--- src/rtl/vga_pkg.sv ---
`default_nettype none
// ============================================================================
//  Module      : vga_pkg
//  Description : Shared constants and types for the bouncing-sprite block:
//                default active-area size, 8-entry sprite palette and the
//                motion-update FSM state encoding.
//  Revision    : 1.0 - initial release
// ============================================================================
package vga_pkg;

  // Default active area (800x600)
  localparam int H_ACTIVE_DEF = 800;
  localparam int V_ACTIVE_DEF = 600;

  // Sprite palette, entry 0 in the low bits:
  // fff, f00, 0f0, 00f, ff0, 0ff, f0f, 777
  localparam logic [7:0][11:0] PALETTE = {
    12'h777, 12'hf0f, 12'h0ff, 12'hff0,
    12'h00f, 12'h0f0, 12'hf00, 12'hfff
  };

  // Motion-update sequencer: idle until a frame tick, latch candidates,
  // then commit them.
  typedef enum logic [1:0] {
    ST_WAIT  = 2'd0,
    ST_CALC  = 2'd1,
    ST_APPLY = 2'd2
  } state_e;

  // Palette lookup helper
  function automatic logic [11:0] palette_lookup(input logic [2:0] idx);
    return PALETTE[idx];
  endfunction

endpackage
`default_nettype wire

--- src/rtl/vga_axis_mover.sv ---
`default_nettype none
// ============================================================================
//  Module      : vga_axis_mover
//  Description : Single-axis motion step for the sprite. Given the current
//                position, direction (1 = increasing) and step size, produces
//                the next position/direction and flags a bounce when the
//                sprite would leave [0, LIMIT]. Purely combinational.
//  Revision    : 1.0 - initial release
// ============================================================================
module vga_axis_mover #(
  parameter int LIMIT = 768
) (
  input  logic [11:0] pos_i,
  input  logic        dir_i,
  input  logic [11:0] step_i,
  output logic [11:0] pos_o,
  output logic        dir_o,
  output logic        bounce_o
);

  localparam logic [11:0] C_LIMIT = 12'(LIMIT);

  logic [11:0] w_sum;
  logic [11:0] w_diff;

  // 12-bit arithmetic leaves headroom so pos+step never wraps
  assign w_sum  = pos_i + step_i;
  assign w_diff = pos_i - step_i;

  // Clamp to the edge and reverse when the step would overshoot; landing
  // exactly on the edge is a normal move, the reversal comes next update.
  always_comb begin
    pos_o    = pos_i;
    dir_o    = dir_i;
    bounce_o = 1'b0;
    if (dir_i) begin
      if (w_sum > C_LIMIT) begin
        pos_o    = C_LIMIT;
        dir_o    = 1'b0;
        bounce_o = 1'b1;
      end else begin
        pos_o = w_sum;
      end
    end else begin
      if (pos_i < step_i) begin
        pos_o    = 12'd0;
        dir_o    = 1'b1;
        bounce_o = 1'b1;
      end else begin
        pos_o = w_diff;
      end
    end
  end

endmodule
`default_nettype wire

--- src/rtl/vga_bounce_sprite.sv ---
`default_nettype none
// ============================================================================
//  Module      : vga_bounce_sprite
//  Description : One square sprite that bounces around the active area.
//                Motion is updated once every FRAME_DIV frames, in the three
//                cycles following the rising edge of VBlank, so the picture
//                never tears. Each bounce advances the sprite colour through
//                an 8-entry palette. Pixel hit/colour are combinational from
//                the scan position for zero added latency.
//  Revision    : 1.0 - initial release
// ============================================================================
module vga_bounce_sprite
  import vga_pkg::*;
#(
  parameter int H_ACTIVE  = H_ACTIVE_DEF,
  parameter int V_ACTIVE  = V_ACTIVE_DEF,
  parameter int SIZE      = 32,
  parameter int X_INIT    = 100,
  parameter int Y_INIT    = 100,
  parameter int STEP_X    = 2,
  parameter int STEP_Y    = 1,
  parameter int FRAME_DIV = 1
) (
  input  logic        CLK_100MHz,
  input  logic        RESET_N,
  input  logic [10:0] CurrentX,
  input  logic [10:0] CurrentY,
  input  logic        VBlank,
  input  logic        HBlank,
  input  logic        PAUSE,
  input  logic [1:0]  SPEED,
  output logic [3:0]  red,
  output logic [3:0]  green,
  output logic [3:0]  blue,
  output logic        yes
);

  localparam logic [11:0] C_X_INIT   = 12'(X_INIT);
  localparam logic [11:0] C_Y_INIT   = 12'(Y_INIT);
  localparam logic [11:0] C_STEP_X   = 12'(STEP_X);
  localparam logic [11:0] C_STEP_Y   = 12'(STEP_Y);
  localparam logic [11:0] C_SIZE     = 12'(SIZE);
  localparam logic [15:0] C_DIV_LAST = 16'(FRAME_DIV - 1);

  // Architectural state
  state_e      state_q, state_d;
  logic [15:0] frame_cnt_q, frame_cnt_d;
  logic        vb_dly_q;
  logic [11:0] pos_x_q, pos_y_q;
  logic        dir_x_q, dir_y_q;
  logic [2:0]  pal_idx_q;

  // Candidates latched in CALC, committed in APPLY
  logic [11:0] cand_x_q, cand_y_q;
  logic        cand_dx_q, cand_dy_q;
  logic        bx_q, by_q;

  // Combinational step/mover results
  logic [11:0] w_mult;
  logic [11:0] w_sx, w_sy;
  logic [11:0] w_cand_x, w_cand_y;
  logic        w_cand_dx, w_cand_dy;
  logic        w_bx, w_by;
  logic        w_tick;

  assign w_tick = VBlank & ~vb_dly_q;
  assign w_mult = {10'd0, SPEED} + 12'd1;
  assign w_sx   = C_STEP_X * w_mult;
  assign w_sy   = C_STEP_Y * w_mult;

  vga_axis_mover #(
    .LIMIT (H_ACTIVE - SIZE)
  ) u_mover_x (
    .pos_i    (pos_x_q),
    .dir_i    (dir_x_q),
    .step_i   (w_sx),
    .pos_o    (w_cand_x),
    .dir_o    (w_cand_dx),
    .bounce_o (w_bx)
  );

  vga_axis_mover #(
    .LIMIT (V_ACTIVE - SIZE)
  ) u_mover_y (
    .pos_i    (pos_y_q),
    .dir_i    (dir_y_q),
    .step_i   (w_sy),
    .pos_o    (w_cand_y),
    .dir_o    (w_cand_dy),
    .bounce_o (w_by)
  );

  // FSM state and frame divider registers
  always_ff @(posedge CLK_100MHz or negedge RESET_N) begin
    if (!RESET_N) begin
      state_q     <= ST_WAIT;
      frame_cnt_q <= 16'd0;
    end else begin
      state_q     <= state_d;
      frame_cnt_q <= frame_cnt_d;
    end
  end

  // Next-state: the divider keeps counting while paused, only motion stops
  always_comb begin
    state_d     = state_q;
    frame_cnt_d = frame_cnt_q;
    case (state_q)
      ST_WAIT: begin
        if (w_tick) begin
          if (frame_cnt_q == C_DIV_LAST) begin
            frame_cnt_d = 16'd0;
            if (!PAUSE) begin
              state_d = ST_CALC;
            end
          end else begin
            frame_cnt_d = frame_cnt_q + 16'd1;
          end
        end
      end
      ST_CALC:  state_d = ST_APPLY;
      ST_APPLY: state_d = ST_WAIT;
      default:  state_d = ST_WAIT;
    endcase
  end

  // Position/direction/palette datapath and VBlank edge detector
  always_ff @(posedge CLK_100MHz or negedge RESET_N) begin
    if (!RESET_N) begin
      vb_dly_q  <= 1'b1;
      pos_x_q   <= C_X_INIT;
      pos_y_q   <= C_Y_INIT;
      dir_x_q   <= 1'b1;
      dir_y_q   <= 1'b1;
      pal_idx_q <= 3'd0;
      cand_x_q  <= C_X_INIT;
      cand_y_q  <= C_Y_INIT;
      cand_dx_q <= 1'b1;
      cand_dy_q <= 1'b1;
      bx_q      <= 1'b0;
      by_q      <= 1'b0;
    end else begin
      vb_dly_q <= VBlank;
      if (state_q == ST_CALC) begin
        cand_x_q  <= w_cand_x;
        cand_y_q  <= w_cand_y;
        cand_dx_q <= w_cand_dx;
        cand_dy_q <= w_cand_dy;
        bx_q      <= w_bx;
        by_q      <= w_by;
      end
      if (state_q == ST_APPLY) begin
        pos_x_q <= cand_x_q;
        pos_y_q <= cand_y_q;
        dir_x_q <= cand_dx_q;
        dir_y_q <= cand_dy_q;
        // A corner hit counts as a single bounce
        if (bx_q | by_q) begin
          pal_idx_q <= pal_idx_q + 3'd1;
        end
      end
    end
  end

  logic [11:0] w_cx, w_cy;
  logic        w_in_x, w_in_y;
  logic [11:0] w_rgb;

  assign w_cx   = {1'b0, CurrentX};
  assign w_cy   = {1'b0, CurrentY};
  assign w_in_x = (w_cx >= pos_x_q) && (w_cx < (pos_x_q + C_SIZE));
  assign w_in_y = (w_cy >= pos_y_q) && (w_cy < (pos_y_q + C_SIZE));

  // Pixel hit test and colour, blanked outside the active area
  always_comb begin
    yes   = ~VBlank & ~HBlank & w_in_x & w_in_y;
    w_rgb = 12'h000;
    if (yes) begin
      w_rgb = palette_lookup(pal_idx_q);
    end
    red   = w_rgb[11:8];
    green = w_rgb[7:4];
    blue  = w_rgb[3:0];
  end

endmodule
`default_nettype wire

--- config.mk ---
export PLATFORM = asap7
export DESIGN_NAME = vga_bounce_sprite
export DESIGN_NICKNAME = d
export VERILOG_FILES = /design/src/rtl/vga_pkg.sv /design/src/rtl/vga_axis_mover.sv /design/src/rtl/vga_bounce_sprite.sv
export SDC_FILE = /design/constraint.sdc
export NUM_CORES = 1
export LEC_CHECK = 0
export BUFFER_PORTS_ARGS = -buffer_cell BUFx4_ASAP7_75t_R
export CORE_UTILIZATION = 45
export CORNER = BC
export CTS_BUF_LIST = BUFx4_ASAP7_75t_R
export CTS_CLUSTER_DIAMETER = 5
export DETAILED_ROUTE_END_ITERATION = 8
export PLACE_DENSITY = 0.66
export SLEW_MARGIN = 10
export SYNTH_ARGS = -nofsm -noshare
export SYNTH_HDL_FRONTEND = slang
export SYNTH_HIERARCHICAL = 1
export SYNTH_MINIMUM_KEEP_SIZE = 0
export SYNTH_SLANG_ARGS = --single-unit
--- constraint.sdc ---
# times in ps, capacitances in fF
create_clock -name CLK_100MHz -period 335 [get_ports CLK_100MHz]
set_input_delay 16.75 -clock CLK_100MHz [delete_from_list [all_inputs] [get_ports CLK_100MHz]]
set_output_delay 16.75 -clock CLK_100MHz [all_outputs]
set_load 1 [all_outputs]
==> impl_metrics.csv, run 1 <==
group,metric,value,unit
layout,antenna_cells,0,
synth,ys_seq_area_share,25.60,%
sta,final-setup-viol-count,1,
sta,setup_ws,-0.2679,ps
grt,grt_pass1_vias,7319,
run_status,outcome,"finished, violations left",
sta,worst_slew_pin_slew,205.1,ps
routing,avgRoutedWirePerCell,1.873,um
clocking,cts_inserted_buffers,9,
power,pwr-share-seq,41.5,%
sta,fmax,2.983,GHz
floorplan,placementRows,58,
power,cellLeakagePower,0.08100,uW
worst_setup_path,cp-start-kind,"flip-flop",
routing,finalWirelength,2.205,mm
power,pwr-share-clk,28.1,%
clocking,clk_pin_slew,19,ps
worst_setup_path,required,378,ps
grt,grt_pass1_wl,3.557,mm
layout,layout_commonest_cell,"INVx1",
floorplan,dieArea,317.4,um^2
layout,nets,1091,
placed_design,hpwlAfterDp,1.713,mm
placed_design,gp_congestion,0.5564,
synth,synthCells,865,
sta,hold_viol_final,6,
synth,ys_warn_count,34,
clocking,clk_latency,49,ps
worst_setup_path,worst_ep_arrival_time,378,ps
sta,rsz0062_at_grt,"true",
routing,first_pass_iters,4,
worst_setup_path,reg2reg_depth,15,
floorplan,io_pins,42,
synth,async_flop_share,100.0,%
sta,slew_violations,0,
routing,m2_length,977,um
routing,drc,0,
floorplan,start_util,45.58,%
placed_design,port_buffers,41,
synth,ys.flop_type,"DFFASRHQNx1",
worst_setup_path,reg2reg_to,"cand_y_q[11]",
routing,dr_wl_m3,1.029,mm
hold_path,hold_path.class,"in2async",
run_status,violations,"negative hold slack, negative setup slack",
layout,final_cell_mix,"89 x INVx1, 76 x AO21x1, 76 x DFFASRHQNx1, 76 x TIEHIx1, 60 x TIELOx1",
power,p_int,453.5,uW
synth,synth_area_per_cell,0.1301,um^2
synth,synth_area,112.6,um^2
clocking,h-tree-depth,3,
clocking,cts.sinks,76,
placed_design,dp_cells,1151,
sta,clock_skew,3.774,ps
worst_setup_path,path_max_fanout,4,
clocking,cts_tree,"done",
clocking,cts_root_buffer,"BUFx4",
layout,fillerInstances,1344,
job,drv_cap,0,
routing,m4_length,168,um
grt,grt_max_degree,77,
routing,route.antenna.remaining_nets,0,
sta,period_share,100.1,%
synth,ys_seq_elements,76,
layout,drive_gt1_share,35.82,%
power,peakVddDrop,6.064,mV
routing,vias,8448,
power,switching_share,37.54,%
floorplan,coreArea,246.9,um^2
power,finalPower,726.1,uW
routing,viasPerCell,7.178,
power,power_frac_comb,30.3,%
floorplan,die_w,17.82,um
worst_setup_path,end_kind,"flip-flop",
layout,area_delta_synth_final,13.87,%
grt,grt_overflow_total,0,
power,powerDensity,5665,mW/mm^2
layout,final_cells,1177,
sta,timing.hold.ws,-4.145,ps
worst_setup_path,rrSetupSlack,-0.3,ps
routing,initialDrtViolationCount,233,
sta,relSlewSlack,35.91,%
clocking,cts_buffer_depth,2,
floorplan,die_h,17.82,um
sta,fin_setup_tns,-0.2679,ps
grt,grt_usage,8.335,%
sta,min_period,335.3,ps
synth,synthDistinctLibCells,54,
worst_setup_path,r2r_start,"pos_y_q[0]",
power,switchingPower,272.6,uW
worst_setup_path,crit_type,"reg2reg",
[synthesized netlist by cell type (all sizes together) (6+ instances only)]
master / count / area, um^2
OR3: 30 / 2.639
OR2: 24 / 2.158
AO22: 12 / 1.618
OA21: 27 / 2.756
OA211: 18 / 2.100
OR5: 7 / 0.8165
XOR2: 39 / 6.269
XNOR2: 37 / 5.963
AO32: 13 / 1.516
AND2: 46 / 4.199
NOR2: 49 / 4.345
OAI21: 13 / 1.516
INV: 92 / 4.024
AOI21: 33 / 3.849
AO21: 77 / 6.736
AO221: 16 / 2.333
AND4: 21 / 2.158
MAJ: 36 / 4.724
AOI211: 6 / 1.050
BUF: 53 / 4.520
OA31: 7 / 1.531
NOR3: 7 / 1.123
NAND2: 29 / 2.537
FA: 6 / 1.225
OR4: 10 / 1.021
OA221: 6 / 1.400
DFFASRHQN: 76 / 28.81
AND3: 41 / 3.703
[worst max path at each step]
stage,startpoint,to,slack (ps),cells after the start
6_report,pos_y_q[0],cand_y_q[11],-0.3,15
4_1_cts,pos_y_q[0],cand_y_q[11],0.5,15
5_1_grt,pos_y_q[0],cand_y_q[11],-10,15
3_3_place_gp,SPEED[0],cand_y_q[11],6,15
2_1_floorplan,pos_x_q[1],cand_x_q[4],-7,14
3_5_place_dp,SPEED[0],cand_y_q[11],3,15
[area by class of cell]
type	count	area, um^2	area share, %
Tie cell	136	5.949	4.641
Inverter	92	4.082	3.185
Sequential cell	76	28.81	22.48
Timing Repair Buffer	99	9.229	7.201
Tap cell	116	3.383	2.639
Clock buffer	9	0.9185	0.7166
Clock inverter	7	0.5395	0.4209
Multi-Input combinational cell	642	75.26	58.72
[metrics by stage]
stage	setup WS, ps	area [um^2]	util (%)
floorplan	-6.614	118.5	-
global placement	5.789	125.8	50.93
detailed placement	3.415	125.8	50.93
CTS	0.5117	127.7	51.70
global route	-9.688	128.2	51.91
finish	-0.2679	128.2	51.91
[power by group through the flow]
stage | logic, uW | registers [uW] | clock network (uW)
after floorplan | 190 | 298 | 0
after global placement | 214 | 308 | 0
after detailed placement | 216 | 308 | 0
after CTS | 218 | 301 | 206
after global routing | 230 | 304 | 218
final | 220 | 302 | 204
[critical path: stages, from the launching register on]
cell and delay [ps]:
DFFASRHQNx1 44, INVx1 10, INVx1 8, NAND2x1 8, MAJx2 20, MAJx2 21, FAx1 30, FAx1 27
MAJx2 26, MAJx2 22, MAJx2 20, MAJx2 25, AND4x1 13, OR4x1 25, AND2x2 14, AO21x1 14
[what timing repair did]
item                                    in CTS  in global routing
setup buffers                                0                  4
hold buffers                                 6                  0
gates resized for setup                      0                  3
endpoints found under the hold margin       12                  0
endpoints found under the setup margin       0                 10
[registers in the layout, summed over array words and instances (netlist names)]
signal / count
cand_y_q: 12
bx_q: 1
pos_x_q: 12
cand_x_q: 12
frame_cnt_q: 16
dir_y_q: 1
cand_dy_q: 1
state_q: 2
pal_idx_q: 3
dir_x_q: 1
cand_dx_q: 1
pos_y_q: 12
vb_dly_q: 1
by_q: 1
[layer usage]
metal  GRT usage (%)  part of all wire, %  vias to the layer above
M7                 0                    0                        -
M6                 0                    0                        0
M5             1.036                  1.3                        0
M4             1.747                  7.6                       34
M3             15.55                   47                      380
M2             22.50                   44                     4745
M1                 -                    -                     3289
[kinds of logic (layout without fill, tap and decap cells)]
logic type | after synthesis | after routing | synth area share, %
and+or+nand+nor | 274 | 274 | 23.29
buffers and inverters | 145 | 207 | 7.591
DFF | 76 | 76 | 25.60
adders and majority gates | 42 | 42 | 5.285
other | 2 | 136 | 0.07772
AOI/OAI and AO/OA | 250 | 250 | 27.29
xor gates and xnor gates | 76 | 76 | 10.87
Power figures use the tool's default switching activity.
==> inputs of run 2 (changes only) <==
- ABC_AREA: unset -> 1
==> impl_metrics.csv, run 2 <==
group,metric,value,unit
run_status,outcome,"completed",
sta,clock_skew,3.723,ps
placed_design,port_buffers,41,
routing,vias,7474,
worst_setup_path,crit_slowest_cell,"DFFASRHQNx1",
synth,synthCells,944,
clocking,clk_pin_slew,21,ps
worst_setup_path,cp-start-kind,"flip-flop",
worst_setup_path,max_stage_delay,47,ps
worst_setup_path,required,370,ps
grt,grt_overflow_total,0,
sta,period_share,94.80,%
sta,timing.hold.ws,6.027,ps
clocking,h-tree-depth,3,
worst_setup_path,rrSetupSlack,17,ps
synth,synthDistinctLibCells,44,
placed_design,dp_slack,22.27,ps
sta,fin_setup_tns,0,ps
synth,ys_warn_count,34,
floorplan,die_w,18.01,um
synth,ys.flop_type,"DFFASRHQNx1",
synth,synthTopCellsByCount,"134 x INVx1, 126 x NOR2x1, 106 x NAND2x1",
worst_setup_path,reg2reg_depth,15,
sta,fmax,3.149,GHz
routing,viasPerCell,6.003,
synth,async_flop_share,100.0,%
power,power_frac_comb,30.6,%
layout,layout_commonest_cell,"INVx1",
power,p_int,396.2,uW
routing,finalWirelength,1.915,mm
clocking,clk_latency,49,ps
routing,route.antenna.remaining_nets,0,
floorplan,placementRows,58,
layout,drive_gt1_share,26.40,%
synth,synthTopCellsByArea,"DFFASRHQNx1 25%, NOR2x1 9.6%, XOR2x2 9.3%",
synth,ys_seq_area_share,24.98,%
synth,synth_area,115.3,um^2
synth,synth_most_common_cell,"INVx1",
layout,antenna_cells,0,
placed_design,placed_area,127.3,um^2
grt,grt_pass1_vias,6972,
sta,worst_slew_pin_slew,166.7,ps
floorplan,coreArea,249.5,um^2
power,switching_share,40.07,%
worst_setup_path,crit_family,"compound AO/OA/AOI/OAI gates",
worst_setup_path,crit_buf_inv,2,
placed_design,hpwlAfterDp,1.555,mm
sta,min_period,317.6,ps
sta,relSlewSlack,47.90,%
synth,yosys.area.top_type,"DFFASRHQNx1",
floorplan,dieArea,324.3,um^2
routing,avgRoutedWirePerCell,1.538,um
power,pwr-share-seq,35.1,%
floorplan,start_util,46.24,%
job,drv_cap,0,
worst_setup_path,worst_ep_arrival_time,352,ps
grt,grt_max_degree,58,
grt,grt_usage,7.512,%
sta,hold_viol_final,0,
layout,nets,1159,
worst_setup_path,r2r_start,"pos_y_q[0]",
layout,fillerInstances,1379,
placed_design,gp_congestion,0.5455,
floorplan,io_pins,42,
layout,final_cell_mix,"134 x INVx1, 126 x NOR2x1, 106 x NAND2x1",
clocking,cts.sinks,76,
floorplan,die_h,18.01,um
sta,setup_ws,17.43,ps
layout,largest_reg_flops,16,
worst_setup_path,path_max_fanout,4,
worst_setup_path,crit_chain,"INVx1 -> INVx1 -> NAND2x1 -> AOI21x1 -> OAI22x1 -> FAx1 -> FAx1 -> MAJx2 -> AO21x1 -> AO21x1 -> AO21x1 -> AOI221x1 -> XOR2x2 -> NOR2x1 -> AO21x1",
worst_setup_path,end_kind,"flip-flop",
clocking,cts_tree,"done",
power,peakVddDrop,3.992,mV
worst_setup_path,crit_type,"reg2reg",
routing,initialDrtViolationCount,87,
worst_setup_path,reg2reg_to,"cand_y_q[11]",
layout,largest_register,"frame_cnt_q",
clocking,cts_root_buffer,"BUFx4",
synth,ys_seq_elements,76,
clocking,cts_buffer_depth,2,
routing,drc,0,
synth,synth_top_area_share,24.98,%
power,pwr-share-clk,34.3,%
power,switchingPower,265.0,uW
clocking,cts_resized,0,
sta,rsz0062_at_grt,"false",
hold_path,hold_path.class,"in2async",
synth,synth_area_per_cell,0.1222,um^2
sta,final-setup-viol-count,0,
layout,area_delta_synth_final,12.82,%
grt,grt_pass1_wl,3.221,mm
clocking,cts_inserted_buffers,9,
sta,slew_violations,0,
worst_setup_path,worst_path_most_repeated_cell,"AO21x1",
power,powerDensity,5082,mW/mm^2
power,cellLeakagePower,0.08023,uW
layout,stdcell_area,130.1,um^2
routing,first_pass_iters,4,
## run 2: area by class of cell
| class | instances | area [um^2] | area share (%) |
|---|---|---|---|
| clock buffer | 9 | 0.9185 | 0.7059 |
| clock inverter | 7 | 1.123 | 0.8627 |
| inverter | 154 | 7.057 | 5.423 |
| multi-input combinational | 682 | 76.68 | 58.92 |
| sequential | 76 | 28.81 | 22.14 |
| tap | 116 | 3.383 | 2.599 |
| tie | 136 | 5.949 | 4.571 |
| timing repair buffer | 65 | 6.211 | 4.773 |
## run 2: worst max-delay path by stage
stage,slack (ps),to,start,cells after the start
floorplan,30,cand_y_q[11],pos_y_q[1],14
global placement,26,cand_y_q[11],pos_y_q[0],15
detailed placement,22,cand_y_q[11],pos_y_q[0],15
CTS,12,blue[0],pos_y_q[9],13
global route,2,cand_y_q[11],pos_y_q[0],15
finish,17,cand_y_q[11],pos_y_q[0],15
## run 2: cell families (layout without fill, tap and decap cells)
family | after synthesis | count (layout) | share of synthesized area, %
compound gates | 214 | 214 | 19.73
xor+xnor | 99 | 99 | 13.87
fa+ha+maj | 18 | 18 | 2.427
buf+inv | 184 | 235 | 8.469
flops | 76 | 76 | 24.98
other cells | 2 | 136 | 0.07584
simple gates | 351 | 351 | 30.45
## run 2: power by group through the flow
stage                     Clock (uW)  Combinational (uW)  Sequential (uW)
after floorplan                    0                 167              238
after global placement             0                 199              239
after detailed placement           0                 200              239
after CTS                        232                 203              232
after global routing             242                 212              233
final                            227                 202              232
## run 2: timing repair
action / 4_1_cts / 5_1_grt
setup endpoints to repair: 0 / 2
hold buffers: 9 / 0
setup buffers: 0 / 1
endpoints found under the hold margin: 37 / 0
## run 2: stage by stage
| stage | power, uW | instances | utilization (%) |
|---|---|---|---|
| 2_1_floorplan | 405.0 | 1078 | - |
| 3_3_place_gp | 438.7 | 1219 | 51.05 |
| 3_5_place_dp | 439.3 | 1219 | 51.05 |
| 4_1_cts | 666.9 | 1244 | 52.13 |
| 5_1_grt | 687.3 | 1245 | 52.16 |
| 6_report | 661.3 | 1245 | 52.16 |
## run 2: worst min-delay path, stage by stage
cell	delay [ps]
BUFx2	10
BUFx2	11
BUFx4	30
## run 2: metal layers
metal	GRT usage [%]	vias up	wire length, um
M1	-	3135	-
M2	19.26	4084	863
M3	14.69	232	919
M4	1.511	23	106
M5	1.174	0	26
M6	0	0	0
M7	0	-	0
==> inputs of run 3 (changes only) <==
- REMOVE_ABC_BUFFERS: unset -> 1
==> impl_metrics.csv, run 3 (synthesis results as in run 2) <==
group,metric,value,unit
sta,timing.hold.ws,1.931,ps
clocking,h-tree-depth,3,
routing,initialDrtViolationCount,110,
worst_setup_path,max_stage_delay,47,ps
grt,grt_usage,7.642,%
worst_setup_path,worst_ep_arrival_time,355,ps
routing,first_pass_iters,2,
sta,hold_viol_final,0,
routing,finalWirelength,1.946,mm
clocking,clk_pin_slew,21,ps
worst_setup_path,cp-start-kind,"flip-flop",
floorplan,coreArea,249.5,um^2
routing,drc,0,
floorplan,io_pins,42,
worst_setup_path,r2r_start,"pos_y_q[0]",
run_status,outcome,"completed",
layout,nets,1158,
routing,route.antenna.remaining_nets,0,
layout,stdcell_area,130.0,um^2
sta,period_share,95.20,%
grt,grt_pass1_vias,7114,
sta,slew_violations,0,
clocking,cts_tree,"done",
routing,viasPerCell,6.050,
sta,rsz0062_at_grt,"false",
clocking,cts.sinks,76,
hold_path,hold_path.class,"in2async",
worst_setup_path,crit_slowest_cell,"DFFASRHQNx1",
worst_setup_path,path_max_fanout,4,
sta,final-setup-viol-count,0,
clocking,clk_latency,50,ps
worst_setup_path,required,371,ps
layout,drive_gt1_share,26.33,%
sta,clock_skew,4.086,ps
placed_design,placed_area,127.1,um^2
sta,worst_slew_pin_slew,243.9,ps
sta,fin_setup_tns,0,ps
floorplan,placementRows,58,
floorplan,dieArea,324.3,um^2
layout,largest_register,"frame_cnt_q",
worst_setup_path,end_kind,"flip-flop",
worst_setup_path,reg2reg_to,"cand_y_q[11]",
grt,grt_max_degree,77,
placed_design,port_buffers,41,
power,cellLeakagePower,0.08030,uW
sta,relSlewSlack,23.78,%
power,powerDensity,5115,mW/mm^2
sta,fmax,3.136,GHz
worst_setup_path,worst_path_most_repeated_cell,"AO21x1",
floorplan,start_util,46.24,%
worst_setup_path,rrSetupSlack,16,ps
power,peakVddDrop,2.482,mV
layout,antenna_cells,0,
clocking,cts_resized,0,
floorplan,die_h,18.01,um
clocking,cts_root_buffer,"BUFx4",
placed_design,gp_congestion,0.5488,
worst_setup_path,crit_chain,"INVx1 -> INVx1 -> NAND2x1 -> AOI21x1 -> OAI22x1 -> FAx1 -> FAx1 -> MAJx2 -> AO21x1 -> AO21x1 -> AO21x1 -> AOI221x1 -> XOR2x2 -> NOR2x1 -> AO21x1",
routing,avgRoutedWirePerCell,1.564,um
floorplan,die_w,18.01,um
clocking,cts_buffer_depth,2,
layout,largest_reg_flops,16,
grt,grt_overflow_total,0,
job,drv_cap,0,
layout,layout_commonest_cell,"INVx1",
routing,vias,7526,
layout,area_delta_synth_final,12.74,%
sta,min_period,318.9,ps
layout,fillerInstances,1435,
worst_setup_path,reg2reg_depth,15,
placed_design,hpwlAfterDp,1.574,mm
worst_setup_path,crit_type,"reg2reg",
layout,final_cell_mix,"134 x INVx1, 126 x NOR2x1, 106 x NAND2x1",
grt,grt_pass1_wl,3.289,mm
clocking,cts_inserted_buffers,9,
## run 3: cell types whose count changed in the layout (fill, tap and decap cells not counted)
cell,delta
INVx4,-2
INVx3,-1
INVx5,+2
INVx2,+1
CKINVDCx5p33,+1
CKINVDCx6p67,-1
BUFx2,-1
## run 3: worst max-delay path by stage
stage,startpoint,end,cells after the start,slack [ps]
2_1_floorplan,pos_y_q[1],cand_y_q[11],14,29
3_3_place_gp,pos_y_q[0],cand_y_q[11],15,25
3_5_place_dp,pos_y_q[0],cand_y_q[11],15,21
4_1_cts,pos_y_q[6],green[1],10,8
5_1_grt,pos_y_q[7],green[1],11,4
6_report,pos_y_q[0],cand_y_q[11],15,16
## run 3: what timing repair did
item                                    CTS  global route
setup buffers                             0             3
endpoints found under the setup margin    0             9
endpoints found under the hold margin    15             8
hold buffers                              6             2
## run 3: where the power goes
part,switching [uW],total (uW),internal [uW]
Clock,149,230,81.1
Combinational,112,202,90.3
Sequential,8.23,233,225
## run 3: cell type report
cell class	count	area [um^2]	share of cell area [%]
clock buffer	9	0.9185	0.7064
clock inverter	7	1.108	0.8521
inverter	154	7.057	5.427
multi-input combinational	682	76.68	58.96
sequential	76	28.81	22.15
tap	116	3.383	2.601
tie	136	5.949	4.575
timing repair buffer	64	6.138	4.720
## run 3: critical path: cells and delay by family (launching register included)
kind | cells | cell delay [ps]
AOI/OAI and AO/OA | 7 | 106
adders and majority gates | 3 | 83
DFF | 1 | 47
buffers and inverters | 2 | 28
xor gates and xnor gates | 1 | 22
and+or+nand+nor | 2 | 19
## run 3: metrics by stage
step	setup WS, ps	std cells	utilization (%)	power, uW
finish	16.08	1244	52.13	665.2
global route	4.485	1244	52.13	690.6
CTS	7.567	1239	51.94	668.4
detailed placement	20.89	1217	50.95	440.1
global placement	24.53	1217	50.95	438.7
floorplan	29.29	1048	-	402.5
## run 3: per-layer routing
metal	track usage, %	wire length [um]
M7	0	0
M6	0	0
M5	1.511	31
M4	1.269	85
M3	16.02	997
M2	18.27	831
